[config.mk]
export PLATFORM = ihp-sg13g2
export DESIGN_NAME = interrupt_vector_responder_flat
export DESIGN_NICKNAME = d
export VERILOG_FILES = /design/src/rtl/ivt_pkg.sv /design/src/rtl/interrupt_vector_responder_if.sv /design/src/rtl/ivt_table.sv /design/src/rtl/interrupt_vector_responder.sv /design/src/flat_wrapper.sv
export SDC_FILE = /design/constraint.sdc
export NUM_CORES = 1
export LEC_CHECK = 0
export ABC_AREA = 1
export BUFFER_PORTS_ARGS = -buffer_cell sg13g2_buf_2
export CAP_MARGIN = 10
export CORE_AREA = 25 25 88 91
export DETAILED_ROUTE_END_ITERATION = 8
export DIE_AREA = 0 0 113 116
export GPL_TIMING_DRIVEN = 0
export PLACE_DENSITY = 0.71
export SLEW_MARGIN = 20
export SYNTH_ARGS = -nofsm -noshare
export SYNTH_HDL_FRONTEND = slang
export SYNTH_SLANG_ARGS = --single-unit
[constraint.sdc]
create_clock -name clk -period 2.1 [get_ports clk]
set_input_delay 0.42 -clock clk [delete_from_list [all_inputs] [get_ports clk]]
set_output_delay 0.42 -clock clk [all_outputs]
set_load 0.01 [all_outputs]
[src/rtl/ivt_pkg.sv]
// Shared types and helpers for the interrupt vector responder.
// Build option: define IVT_WRITE_EN to make the vector table writable.
package ivt_pkg;

  typedef enum logic [1:0] {
    ST_IDLE = 2'd0,
    ST_WAIT = 2'd1,
    ST_RESP = 2'd2
  } ivt_state_e;

  // Write size encodings, in bytes.
  localparam logic [7:0] SZ_B = 8'd1;
  localparam logic [7:0] SZ_H = 8'd2;
  localparam logic [7:0] SZ_W = 8'd4;

  function automatic logic ivt_size_ok(input logic [7:0] size);
    return (size == SZ_B) || (size == SZ_H) || (size == SZ_W);
  endfunction

  // Low-byte-aligned write data merged over the old entry; unknown sizes keep it.
  function automatic logic [31:0] ivt_merge(input logic [31:0] old_val,
                                            input logic [31:0] data,
                                            input logic [7:0]  size);
    logic [31:0] res;
    res = old_val;
    case (size)
      SZ_B:    res = {old_val[31:8], data[7:0]};
      SZ_H:    res = {old_val[31:16], data[15:0]};
      SZ_W:    res = data;
      default: res = old_val;
    endcase
    return res;
  endfunction

  // Reset value of entry idx: base plus idx strides.
  function automatic logic [31:0] ivt_reset_val(input logic [31:0] base,
                                                input logic [31:0] stride,
                                                input logic [31:0] idx);
    return base + idx * stride;
  endfunction

endpackage

[src/rtl/interrupt_vector_responder_if.sv]
// Request and data-phase channels of the emem port.
// Both channels use valid/ready: a transfer happens on a rising edge where
// valid and ready are both high; the source holds its payload stable while
// valid is high and ready is low, and ready may be high before valid.
interface interrupt_vector_responder_if;
  logic        emem_valid;
  logic        emem_ready;
  logic [31:0] emem_address;
  logic        emem_wr_en;
  logic [31:0] emem_wr_data;
  logic [7:0]  emem_wr_size;
  logic        emem_dp_valid;
  logic        emem_dp_ready;
  logic [31:0] emem_dp_read_data;

  modport master (
    output emem_valid, emem_address, emem_wr_en, emem_wr_data, emem_wr_size,
    output emem_dp_ready,
    input  emem_ready, emem_dp_valid, emem_dp_read_data
  );

  modport slave (
    input  emem_valid, emem_address, emem_wr_en, emem_wr_data, emem_wr_size,
    input  emem_dp_ready,
    output emem_ready, emem_dp_valid, emem_dp_read_data
  );
endinterface

[src/rtl/ivt_table.sv]
// Interrupt vector table: NUM_VEC x 32 entries, one full-word write port
// (data arrives already byte-merged) and a combinational read port.
// Build option: IVT_WRITE_EN builds the writable register array; otherwise
// the table is a constant function of the index.
module ivt_table
  import ivt_pkg::*;
#(
  parameter int          NUM_VEC    = 16,
  parameter int          IW         = 4,
  parameter logic [31:0] RESET_VEC  = 32'h0000_0400,
  parameter logic [31:0] VEC_STRIDE = 32'h0000_0008
) (
  input  logic          clk,
  input  logic          reset,
  input  logic          we,
  input  logic [IW-1:0] wr_idx,
  input  logic [31:0]   wr_data,
  input  logic [IW-1:0] rd_idx,
  output logic [31:0]   rd_data
);

`ifdef IVT_WRITE_EN
  logic [31:0] mem [NUM_VEC];

  // Entries return to their reset values on reset; one write per cycle.
  always_ff @(posedge clk or posedge reset) begin
    if (reset) begin
      for (int i = 0; i < NUM_VEC; i++) begin
        mem[i] <= ivt_reset_val(RESET_VEC, VEC_STRIDE, 32'(i));
      end
    end else if (we) begin
      mem[wr_idx] <= wr_data;
    end
  end

  assign rd_data = mem[rd_idx];
`else
  logic unused_wr;
  assign unused_wr = ^{clk, reset, we, wr_idx, wr_data};

  assign rd_data = (32'(rd_idx) < 32'(NUM_VEC)) ?
                   ivt_reset_val(RESET_VEC, VEC_STRIDE, 32'(rd_idx)) : 32'h0;
`endif

endmodule

[src/rtl/interrupt_vector_responder.sv]
// emem responder: one outstanding request, answered with one data-phase
// beat after LATENCY cycles, served from the interrupt vector table.
// Build option: IVT_WRITE_EN enables table writes; without it writes are
// still accepted and answered with the current entry.
module interrupt_vector_responder
  import ivt_pkg::*;
#(
  parameter logic [31:0] BASE_ADDR  = 32'h0000_0000,
  parameter int          NUM_VEC    = 16,
  parameter int          LATENCY    = 1,
  parameter logic [31:0] RESET_VEC  = 32'h0000_0400,
  parameter logic [31:0] VEC_STRIDE = 32'h0000_0008,
  parameter logic [31:0] MISS_DATA  = 32'h0000_0040
) (
  input  logic                          clk,
  input  logic                          reset,
  interrupt_vector_responder_if.slave   emem,
  output ivt_state_e                    dbg_state
);

  localparam int IW = (NUM_VEC > 1) ? $clog2(NUM_VEC) : 1;

  ivt_state_e    state, state_nxt;
  logic [3:0]    cnt, cnt_nxt;
  logic [31:0]   rsp_data, rsp_nxt;
  logic [31:0]   offset;
  logic          in_range;
  logic          size_ok;
  logic [IW-1:0] idx;
  logic [31:0]   rd_word;
  logic [31:0]   merged;
  logic [31:0]   hit_data;
  logic [31:0]   beat;
  logic          tbl_we;

  // Address decode: word index from BASE_ADDR, no wrap below the base.
  assign offset   = emem.emem_address - BASE_ADDR;
  assign in_range = (emem.emem_address >= BASE_ADDR) && ((offset >> 2) < 32'(NUM_VEC));
  assign idx      = offset[IW+1:2];
  assign size_ok  = ivt_size_ok(emem.emem_wr_size);
  assign merged   = ivt_merge(rd_word, emem.emem_wr_data, emem.emem_wr_size);
  assign tbl_we   = (state == ST_IDLE) && emem.emem_valid && emem.emem_wr_en &&
                    in_range && size_ok;

`ifdef IVT_WRITE_EN
  assign hit_data = (emem.emem_wr_en && size_ok) ? merged : rd_word;
`else
  assign hit_data = rd_word;
`endif
  assign beat = in_range ? hit_data : MISS_DATA;

  ivt_table #(
    .NUM_VEC    (NUM_VEC),
    .IW         (IW),
    .RESET_VEC  (RESET_VEC),
    .VEC_STRIDE (VEC_STRIDE)
  ) u_table (
    .clk     (clk),
    .reset   (reset),
    .we      (tbl_we),
    .wr_idx  (idx),
    .wr_data (merged),
    .rd_idx  (idx),
    .rd_data (rd_word)
  );

  // State, latency counter and response word registers.
  always_ff @(posedge clk or posedge reset) begin
    if (reset) begin
      state    <= ST_IDLE;
      cnt      <= 4'd0;
      rsp_data <= 32'h0;
    end else begin
      state    <= state_nxt;
      cnt      <= cnt_nxt;
      rsp_data <= rsp_nxt;
    end
  end

  // Next state: the beat is computed on the accept edge and held until taken.
  always_comb begin
    state_nxt = state;
    cnt_nxt   = cnt;
    rsp_nxt   = rsp_data;
    case (state)
      ST_IDLE: begin
        if (emem.emem_valid) begin
          rsp_nxt = beat;
          if (LATENCY > 1) begin
            state_nxt = ST_WAIT;
            cnt_nxt   = 4'(LATENCY - 1);
          end else begin
            state_nxt = ST_RESP;
          end
        end
      end
      ST_WAIT: begin
        cnt_nxt = cnt - 4'd1;
        if (cnt <= 4'd1) begin
          state_nxt = ST_RESP;
          cnt_nxt   = 4'd0;
        end
      end
      ST_RESP: begin
        if (emem.emem_dp_ready) begin
          state_nxt = ST_IDLE;
        end
      end
      default: begin
        state_nxt = ST_IDLE;
        cnt_nxt   = 4'd0;
      end
    endcase
  end

  assign emem.emem_ready        = (state == ST_IDLE);
  assign emem.emem_dp_valid     = (state == ST_RESP);
  assign emem.emem_dp_read_data = rsp_data;
  assign dbg_state              = state;

endmodule

[src/flat_wrapper.sv]
// flat-port wrapper written by rule: the top's interface ports become plain ports
module interrupt_vector_responder_flat import ivt_pkg::*;
#(
  parameter logic [31:0] BASE_ADDR  = 32'h0000_0000,
  parameter int          NUM_VEC    = 16,
  parameter int          LATENCY    = 1,
  parameter logic [31:0] RESET_VEC  = 32'h0000_0400,
  parameter logic [31:0] VEC_STRIDE = 32'h0000_0008,
  parameter logic [31:0] MISS_DATA  = 32'h0000_0040
)
  (clk, reset, dbg_state, emem_emem_valid, emem_emem_address, emem_emem_wr_en, emem_emem_wr_data, emem_emem_wr_size, emem_emem_dp_ready, emem_emem_ready, emem_emem_dp_valid, emem_emem_dp_read_data);
  interrupt_vector_responder_if emem_i ();
  input  logic clk;
  input  logic reset;
  output ivt_state_e dbg_state;
  input wire logic [$bits(emem_i.emem_valid)-1:0] emem_emem_valid;
  input wire logic [$bits(emem_i.emem_address)-1:0] emem_emem_address;
  input wire logic [$bits(emem_i.emem_wr_en)-1:0] emem_emem_wr_en;
  input wire logic [$bits(emem_i.emem_wr_data)-1:0] emem_emem_wr_data;
  input wire logic [$bits(emem_i.emem_wr_size)-1:0] emem_emem_wr_size;
  input wire logic [$bits(emem_i.emem_dp_ready)-1:0] emem_emem_dp_ready;
  output wire logic [$bits(emem_i.emem_ready)-1:0] emem_emem_ready;
  output wire logic [$bits(emem_i.emem_dp_valid)-1:0] emem_emem_dp_valid;
  output wire logic [$bits(emem_i.emem_dp_read_data)-1:0] emem_emem_dp_read_data;
  assign emem_i.emem_valid = emem_emem_valid;
  assign emem_i.emem_address = emem_emem_address;
  assign emem_i.emem_wr_en = emem_emem_wr_en;
  assign emem_i.emem_wr_data = emem_emem_wr_data;
  assign emem_i.emem_wr_size = emem_emem_wr_size;
  assign emem_i.emem_dp_ready = emem_emem_dp_ready;
  assign emem_emem_ready = emem_i.emem_ready;
  assign emem_emem_dp_valid = emem_i.emem_dp_valid;
  assign emem_emem_dp_read_data = emem_i.emem_dp_read_data;
  interrupt_vector_responder #(.BASE_ADDR(BASE_ADDR), .NUM_VEC(NUM_VEC), .LATENCY(LATENCY), .RESET_VEC(RESET_VEC), .VEC_STRIDE(VEC_STRIDE), .MISS_DATA(MISS_DATA)) u_core (.clk(clk), .reset(reset), .emem(emem_i), .dbg_state(dbg_state));
endmodule
==> flow_summary_export.csv, run 1 <==
group,metric,value,unit
global_route,overflow,0,
cells_and_area,area_growth,63.69,%
routing,route.metal3.wl,1561,um
placement,dpl.hpwl,3065,um
setup_path,crit_fanout,3,
floorplanning,nWellTaps,0,
yosys,synth.top_cell.area_share,0.3146,
timing,period_needed,945.8,ps
yosys,yosysSeqAreaShare,0.3146,
cts,insertion_delay,140,ps
cts,cts_setup_buffers,0,
placement,routabilityCongestion,0.5498,
cells_and_area,final_nets,238,
cts,cts_tree,"done",
yosys,synth_area,934.4,um2
cells_and_area,final_core_util,0.3814,
floorplanning,die-area,13110,um2
setup_path,slowest_delay,220,ps
cts,clk_pin_slew,40,ps
setup_path,crit_start,"u_core.dbg_state[1]",
global_route,grt_pass1_wl,4752,um
routing,vias,562,
timing,finalCritPeriodShare,0.4504,
setup_path,startpoint_type,"flop",
timing,fin_tns_setup,0,ps
floorplanning,die_w,113,um
setup_path,crit_arrival,530,ps
floorplanning,pin_count,113,
floorplanning,die_h,116,um
cells_and_area,final_common_cell,"buf_2",
cts,cts_buffers,3,
setup_path,crit_type,"flop to primary output",
power,power_density,180.6,nW/um2
timing,finClkSkew,0.4828,ps
power,p_leak,158.0,nW
run,cap_violations,0,
setup_path,cp_slowest_cell,"dfrbpq_1",
yosys,synth_area_leaders,"dfrbpq_1 (31%), buf_1 (23%), nand2_1 (12%)",
yosys,synth_top_area_cell,"dfrbpq_1",
setup_path,cp.depth,2,
cells_and_area,multi_input_area,379.2,um2
cells_and_area,mostFrequentLayoutCells,"buf_2 (44), buf_1 (29), tielo (28), nor2_1 (15), nand2_1 (15)",
routing,drt_iter0_drc,33,
global_route,grt_pass1_vias,685,
timing,max_slew_margin,0.9357,
routing,drcViolationCount,0,
cells_and_area,final_layout_size_suffix_gt1_frac,0.3333,
floorplanning,core_area,4010,um2
floorplanning,row_count,17,
min_path,hold_depth,2,
setup_path,r2r_slack,1280,ps
placement,io_buffers,41,
timing,rsz0062_at_grt,"false",
setup_path,crit_family,"flip-flops",
cells_and_area,regArea,293.9,um2
cells_and_area,diodes,0,
cts,ctsHoldBuffers,0,
timing,fmax,1057,MHz
min_path,worstHoldStart,"u_core.emem.emem_dp_read_data[10]",
setup_path,r2r_cells,7,
timing,final_max_slew_viol_count,0,
cts,ctsResizeCount,0,
power,ir_drop,0.6637,mV
setup_path,required,1680,ps
global_route,antenna_found_initial,0,
status,status,"completed",
yosys,synth_cell_types,14,
floorplanning,start_util,0.2330,
min_path,hold_class,"flop to flop",
cts,ctsLongestPathBuffers,2,
cts,clockRootBuffer,"buf_2",
cts,ctsHtreeMaxLevel,1,
routing,wire_per_inst,20.55,um
routing,vias_per_cell,3.535,
timing,drv_fanout,0,
timing,worst_pin_slew,161.3,ps
timing,finalSetupViolCount,0,
setup_path,reg2reg_from,"u_core.dbg_state[1]",
setup_path,worstPathCellList,"buf_1 > buf_2",
min_path,whs_endpoint,"u_core.emem.emem_dp_read_data[10]",
yosys,synth.avg_cell_area,10.62,um2
routing,drt-metal2-wl,1705,um
yosys,ys_ff_latch,6,
yosys,yosys_warnings,1,
global_route,grt_max_degree,9,
setup_path,path_buf_inv,2,
global_route,grt.total_usage,0.03546,
routing,wl_metal4,1,um
routing,ant_nets,0,
routing,dr.pass1.iters,2,
yosys,syn_inst,88,
setup_path,regToRegEndpoint,"u_core.emem.emem_dp_read_data[5]",
setup_path,cp-end-kind,"primary output",
cts,clock-sinks,6,
timing,hold_violations,0,
routing,wirelength,3268,um
cells_and_area,num-fill-cells,287,
==> cell families (layout without fill, tap and decap cells) <==
logic type	Yosys count	in the layout	synth area share
compound gates	2	2	0.01942
buf+inv	36	80	0.2718
other cells	1	28	0.007767
simple gates	43	43	0.3864
flops	6	6	0.3146
==> worst max path at each step <==
stage / endpoint
after floorplan: u_core.emem.emem_dp_read_data[3]
after global placement: u_core.emem.emem_dp_read_data[5]
after detailed placement: u_core.emem.emem_dp_read_data[5]
after CTS: dbg_state[1]
after global routing: u_core.emem.emem_dp_read_data[5]
final: dbg_state[1]
==> metrics by stage <==
stage | setup slack [ps] | hold WS (ps) | power, mW | cells | instance area (um2)
floorplan | 1153 | 293.4 | 0.1924 | 115 | 1130
global placement | 1020 | 280.6 | 0.2205 | 156 | 1502
detailed placement | 1008 | 283.5 | 0.2212 | 156 | 1502
CTS | 1149 | 295.2 | 0.2732 | 159 | 1530
global route | 1082 | 321.8 | 0.2904 | 159 | 1530
finish | 1154 | 292.4 | 0.2762 | 159 | 1530
==> synthesized netlist by cell type, drive strengths merged <==
cell type and n:
buf 29, dfrbpq 6, inv 7, nand2 18, nand2b 1, nand3 3
nor2 18, nor2b 1, nor3 2, o21ai 2, tielo 1
==> layer usage <==
| layer | part of all wire | track usage |
|---|---|---|
| Metal5 | 0 | 0 |
| Metal2 | 0.52 | 0.07982 |
| Metal3 | 0.48 | 0.06327 |
| Metal4 | 0.00031 | 0 |
==> area by class of cell <==
type / instances / area share
Multi-Input combinational cell: 45 / 0.2479
Timing Repair Buffer: 41 / 0.2432
Sequential cell: 6 / 0.1922
Buffer: 29 / 0.1376
Tie cell: 28 / 0.1329
Inverter: 7 / 0.02847
Clock buffer: 3 / 0.01779
==> worst reg2reg max path, stage delays in order (launching register included) <==
cell	delay, ps
dfrbpq_1	210
inv_4	40
nand2_2	110
nor2_2	90
nand2_2	60
nor2_2	80
nand3_1	80
nand2_1	40
==> flip-flops by register name (all words and copies together), names as in the netlist <==
name                           flops
u_core.emem.emem_dp_read_data      5
u_core.dbg_state                   1
==> report_power, final <==
part | internal, mW | total [mW] | switching, mW
clock | 0.0280 | 0.0533 | 0.0252
combinational | 0.0323 | 0.0664 | 0.0341
sequential | 0.155 | 0.156 | 0.00191
total | 0.215 | 0.276 | 0.0612
Power figures use the tool's default switching activity.
==> inputs of run 2 (changes only) <==
- ABC_AREA: 1 -> 0
- PLACE_DENSITY: 0.71 -> 0.67
- clock period: 2.1 -> 1 ns (I/O delays scaled with it)
==> flow_summary_export.csv, run 2 <==
group,metric,value,unit
timing,fin_tns_setup,0,ps
global_route,grt.total_usage,0.03452,
setup_path,startpoint_type,"flop",
floorplanning,nWellTaps,0,
floorplanning,die_h,116,um
cts,cts_tree,"done",
power,design_power_total,0.5777,mW
yosys,synth_area_leaders,"dfrbpq_1 (37%), buf_1 (27%), nor4_2 (8.3%)",
floorplanning,die-area,13110,um2
routing,vias_per_cell,3.969,
cells_and_area,final_core_util,0.3471,
floorplanning,die_w,113,um
setup_path,crit_type,"flop to flop",
power,power_density,415.1,nW/um2
yosys,synthTopCellsByCount,"buf_1 (29), dfrbpq_1 (6), a21o_1 (4), inv_1 (4)",
setup_path,crit_fanout,5,
cts,ctsHoldBuffers,0,
cells_and_area,regArea,295.7,um2
yosys,synth.avg_cell_area,13.35,um2
routing,dr.pass1.iters,4,
setup_path,crit_family,"simple AND/OR/NAND/NOR gates",
cts,ctsLongestPathBuffers,2,
timing,final_max_slew_viol_count,0,
floorplanning,core_area,4010,um2
cts,ctsHtreeMaxLevel,1,
floorplanning,pin_count,113,
placement,io_buffers,41,
cts,clk_pin_slew,40,ps
global_route,antenna_found_initial,0,
timing,worst_pin_slew,176.5,ps
yosys,synth.top_cell.area_share,0.3733,
setup_path,crit_arrival,960,ps
setup_path,cp-end-kind,"flop",
timing,fmax,1075,MHz
placement,routabilityCongestion,0.6294,
timing,period_needed,930.0,ps
placement,postPlaceCellArea,1355,um2
cts,insertion_delay,140,ps
status,status,"completed",
timing,finalCritPeriodShare,0.9300,
setup_path,path_buf_inv,0,
cts,clock-sinks,6,
yosys,synth_top_area_cell,"dfrbpq_1",
global_route,grt_pass1_vias,553,
yosys,synth_area,787.5,um2
cts,cts_buffers,3,
cells_and_area,largest_reg_flops,5,
cells_and_area,fin_area,1392,um2
power,ir_drop,0.4713,mV
timing,hold_violations,0,
yosys,yosysSeqAreaShare,0.3733,
timing,finalSetupViolCount,0,
global_route,grt_max_degree,7,
cells_and_area,area_growth,76.73,%
global_route,overflow,0,
setup_path,worstPathCellList,"nand2b_2 > nor4_2 > and4_2 > a21o_1",
yosys,syn_inst,59,
cts,clockRootBuffer,"buf_2",
timing,max_slew_margin,0.9296,
setup_path,required,1030,ps
run,cap_violations,0,
routing,vias,520,
timing,rsz0062_at_grt,"false",
placement,dpl.hpwl,3199,um
routing,wire_per_inst,26.18,um
cells_and_area,final_common_cell,"buf_2",
routing,ant_nets,0,
yosys,synth_cell_types,14,
routing,drt_iter0_drc,28,
cells_and_area,diodes,0,
routing,drcViolationCount,0,
cells_and_area,multi_input_area,254.0,um2
setup_path,slowest_delay,250,ps
yosys,yosysMostFrequentCell,"buf_1",
power,p_leak,168.7,nW
timing,finClkSkew,0.2782,ps
timing,setup_ws,69.99,ps
global_route,grt_pass1_wl,4550,um
cells_and_area,final_layout_size_suffix_gt1_frac,0.3817,
placement,dp.cells,127,
placement,dp_slack,-68.27,ps
timing,drv_fanout,0,
timing,hold_ws,193.1,ps
cells_and_area,fin_cells,131,
cells_and_area,final_nets,210,
yosys,synthFlopType,"dfrbpq_1",
setup_path,cp_slowest_cell,"and4_2",
floorplanning,row_count,17,
routing,wirelength,3429,um
yosys,ys_ff_latch,6,
cells_and_area,num-fill-cells,275,
cells_and_area,mostFrequentLayoutCells,"buf_2 (44), buf_1 (30), tielo (28), dfrbpq_1 (5)",
floorplanning,start_util,0.1964,
min_path,hold_class,"input port to flop",
yosys,yosys_warnings,1,
## run 2: metal layers
| layer | global-route usage | share of wire | vias up | wire, um |
|---|---|---|---|---|
| Metal5 | 0 | 0 | - | 0 |
| Metal4 | 0 | 0.015 | 0 | 52 |
| Metal3 | 0.05487 | 0.46 | 7 | 1591 |
| Metal1 | - | - | 289 | - |
| Metal2 | 0.08615 | 0.52 | 224 | 1785 |
## run 2: report_power, final
group / total [mW] / internal (mW) / switching [mW]
sequential: 0.329 / 0.326 / 0.00304
clock: 0.113 / 0.0589 / 0.0539
combinational: 0.136 / 0.0678 / 0.0678
## run 2: cell type report
cell class | instances | share of cell area
Clock buffer | 3 | 0.01956
Buffer | 29 | 0.1512
Multi-Input combinational cell | 19 | 0.1825
Tie cell | 28 | 0.1460
Inverter | 4 | 0.01565
Timing Repair Buffer | 42 | 0.2725
Sequential cell | 6 | 0.2125
## run 2: final timing paths
path,start,to,slack [ps],cells after the start
worst min register to register,u_core.emem.emem_dp_read_data[6],u_core.emem.emem_dp_read_data[6],300,2
worst max register to register,u_core.dbg_state[1],u_core.emem.emem_dp_read_data[5],70,4
max in group asynchronous,reset,u_core.emem.emem_dp_read_data[6],580,2
worst min-delay path,emem_emem_dp_ready,u_core.dbg_state[1],190,2
worst max-delay path,u_core.dbg_state[1],u_core.emem.emem_dp_read_data[5],70,4
min in group asynchronous,reset,u_core.dbg_state[1],400,2
## run 2: cell families after synthesis
| family | count (synthesis) | share of synthesized area |
|---|---|---|
| buf+inv | 33 | 0.2949 |
| simple gates | 13 | 0.2327 |
| compound gates | 6 | 0.08982 |
| flops | 6 | 0.3733 |
| other cells | 1 | 0.009217 |
## run 2: what timing repair did
action / 4_1_cts / 5_1_grt
setup endpoints to repair: 3 / 3
resized for setup: 0 / 1
setup buffers: 1 / 0
gates cloned: 0 / 0
==> inputs of run 3 (changes only) <==
- GPL_TIMING_DRIVEN: 0 -> default
- HOLD_SLACK_MARGIN: default -> 0.08
==> flow_summary_export.csv, run 3 (same netlist as run 2, synthesis figures left out) <==
group,metric,value,unit
floorplanning,pin_count,113,
cells_and_area,final_nets,181,
floorplanning,nWellTaps,0,
cells_and_area,fin_area,1179,um2
placement,routabilityCongestion,0.6136,
setup_path,critPathCapture,"u_core.emem.emem_dp_read_data[4]",
setup_path,crit_fanout,5,
power,power_density,468.4,nW/um2
power,ir_drop,1.434,mV
placement,io_buffers,41,
timing,finalSetupViolCount,0,
global_route,grt_max_degree,7,
cells_and_area,final_core_util,0.2941,
routing,vias,459,
cts,clockRootBuffer,"buf_2",
cells_and_area,fin_cells,102,
setup_path,crit_start,"u_core.dbg_state[1]",
setup_path,required,1030,ps
routing,vias_per_cell,4.500,
routing,drcViolationCount,0,
global_route,grt_pass1_vias,485,
min_path,hold_class,"input port to flop",
global_route,overflow,0,
routing,ant_nets,0,
routing,wire_per_inst,31.76,um
routing,dr.pass1.iters,4,
timing,worst_pin_slew,179.3,ps
floorplanning,row_count,17,
setup_path,cp_slowest_cell,"and4_2",
cts,ctsLongestPathBuffers,2,
placement,dp.cells,99,
setup_path,r2r_cells,4,
floorplanning,die_w,113,um
cells_and_area,diodes,0,
cells_and_area,num-fill-cells,285,
timing,drv_fanout,0,
cts,cts_setup_buffers,0,
cells_and_area,multi_input_area,254.0,um2
timing,period_needed,908.8,ps
floorplanning,die_h,116,um
floorplanning,start_util,0.1964,
cells_and_area,area_growth,49.77,%
setup_path,crit_type,"flop to flop",
floorplanning,die-area,13110,um2
cells_and_area,final_common_cell,"buf_2",
setup_path,cp-end-kind,"flop",
cts,ctsHtreeMaxLevel,1,
run,cap_violations,0,
timing,finalCritPeriodShare,0.9088,
global_route,grt_pass1_wl,4161,um
cts,cts_tree,"done",
timing,hold_violations,0,
cts,ctsResizeCount,0,
global_route,grt.total_usage,0.03233,
setup_path,worstPathCellList,"nand2b_2 > nor4_2 > and4_2 > a21o_1",
placement,dpl.hpwl,3006,um
timing,finClkSkew,1.236,ps
cts,ctsHoldBuffers,0,
setup_path,regToRegEndpoint,"u_core.emem.emem_dp_read_data[4]",
timing,rsz0062_at_grt,"false",
timing,fmax,1100,MHz
routing,drt_iter0_drc,36,
timing,max_slew_margin,0.9285,
cts,clk_pin_slew,40,ps
cells_and_area,regArea,293.9,um2
global_route,antenna_found_initial,0,
cells_and_area,final_layout_size_suffix_gt1_frac,0.4804,
setup_path,reg2reg_from,"u_core.dbg_state[1]",
floorplanning,core_area,4010,um2
setup_path,slowest_delay,240,ps
routing,wirelength,3240,um
setup_path,startpoint_type,"flop",
setup_path,crit_arrival,940,ps
cts,insertion_delay,150,ps
cts,cts_buffers,3,
cells_and_area,largest_reg_flops,5,
cts,clock-sinks,6,
status,status,"completed",
cells_and_area,mostFrequentLayoutCells,"buf_2 (44), tielo (28), dfrbpq_1 (6), inv_1 (4), a21o_1 (4)",
setup_path,r2r_slack,90,ps
placement,postPlaceCellArea,1152,um2
power,p_leak,179.2,nW
timing,final_max_slew_viol_count,0,
## run 3: layout make-up
cell class	instances	area share
Sequential cell	6	0.2492
Clock buffer	3	0.02308
Tie cell	28	0.1723
Multi-Input combinational cell	19	0.2154
Timing Repair Buffer	42	0.3215
Inverter	4	0.01846
## run 3: through the flow
stage / hold WS [ps] / power [mW] / setup WS, ps / setup TNS (ps)
floorplan: 273.8 / 0.3941 / 80.23 / 0
global placement: 289.8 / 0.4337 / -29.65 / -84.36
detailed placement: 292.0 / 0.4354 / -35.57 / -103.6
CTS: 189.1 / 0.5514 / 83.59 / 0
global route: 185.2 / 0.5851 / 7.625 / 0
finish: 190.9 / 0.5525 / 91.16 / 0
## run 3: critical path, delay by kind of cell (launching register included)
kind	cells	cell delay [ps]
AOI/OAI and AO/OA	1	120
DFF	1	190
and+or+nand+nor	3	480
## run 3: worst min-delay path by stage
stage                                     start                                to  cells past startpoint
4_1_cts                      emem_emem_dp_ready               u_core.dbg_state[1]                      2
3_3_place_gp   u_core.emem.emem_dp_read_data[6]  u_core.emem.emem_dp_read_data[6]                      2
2_1_floorplan                emem_emem_dp_ready               u_core.dbg_state[1]                      1
3_5_place_dp   u_core.emem.emem_dp_read_data[6]  u_core.emem.emem_dp_read_data[6]                      2
5_1_grt                      emem_emem_dp_ready               u_core.dbg_state[1]                      2
6_report                     emem_emem_dp_ready               u_core.dbg_state[1]                      2
## run 3: where the power goes
group	switching [mW]	internal (mW)
registers	0.00286	0.325
logic	0.0619	0.0494
clock network	0.0548	0.0589
## run 3: metal layers
layer	share of wire	vias up	global-route usage	wire, um
Metal1	-	234	-	-
Metal2	0.48	210	0.07806	1562
Metal3	0.49	15	0.05347	1585
Metal4	0.028	0	0	92
Metal5	0	-	0	0
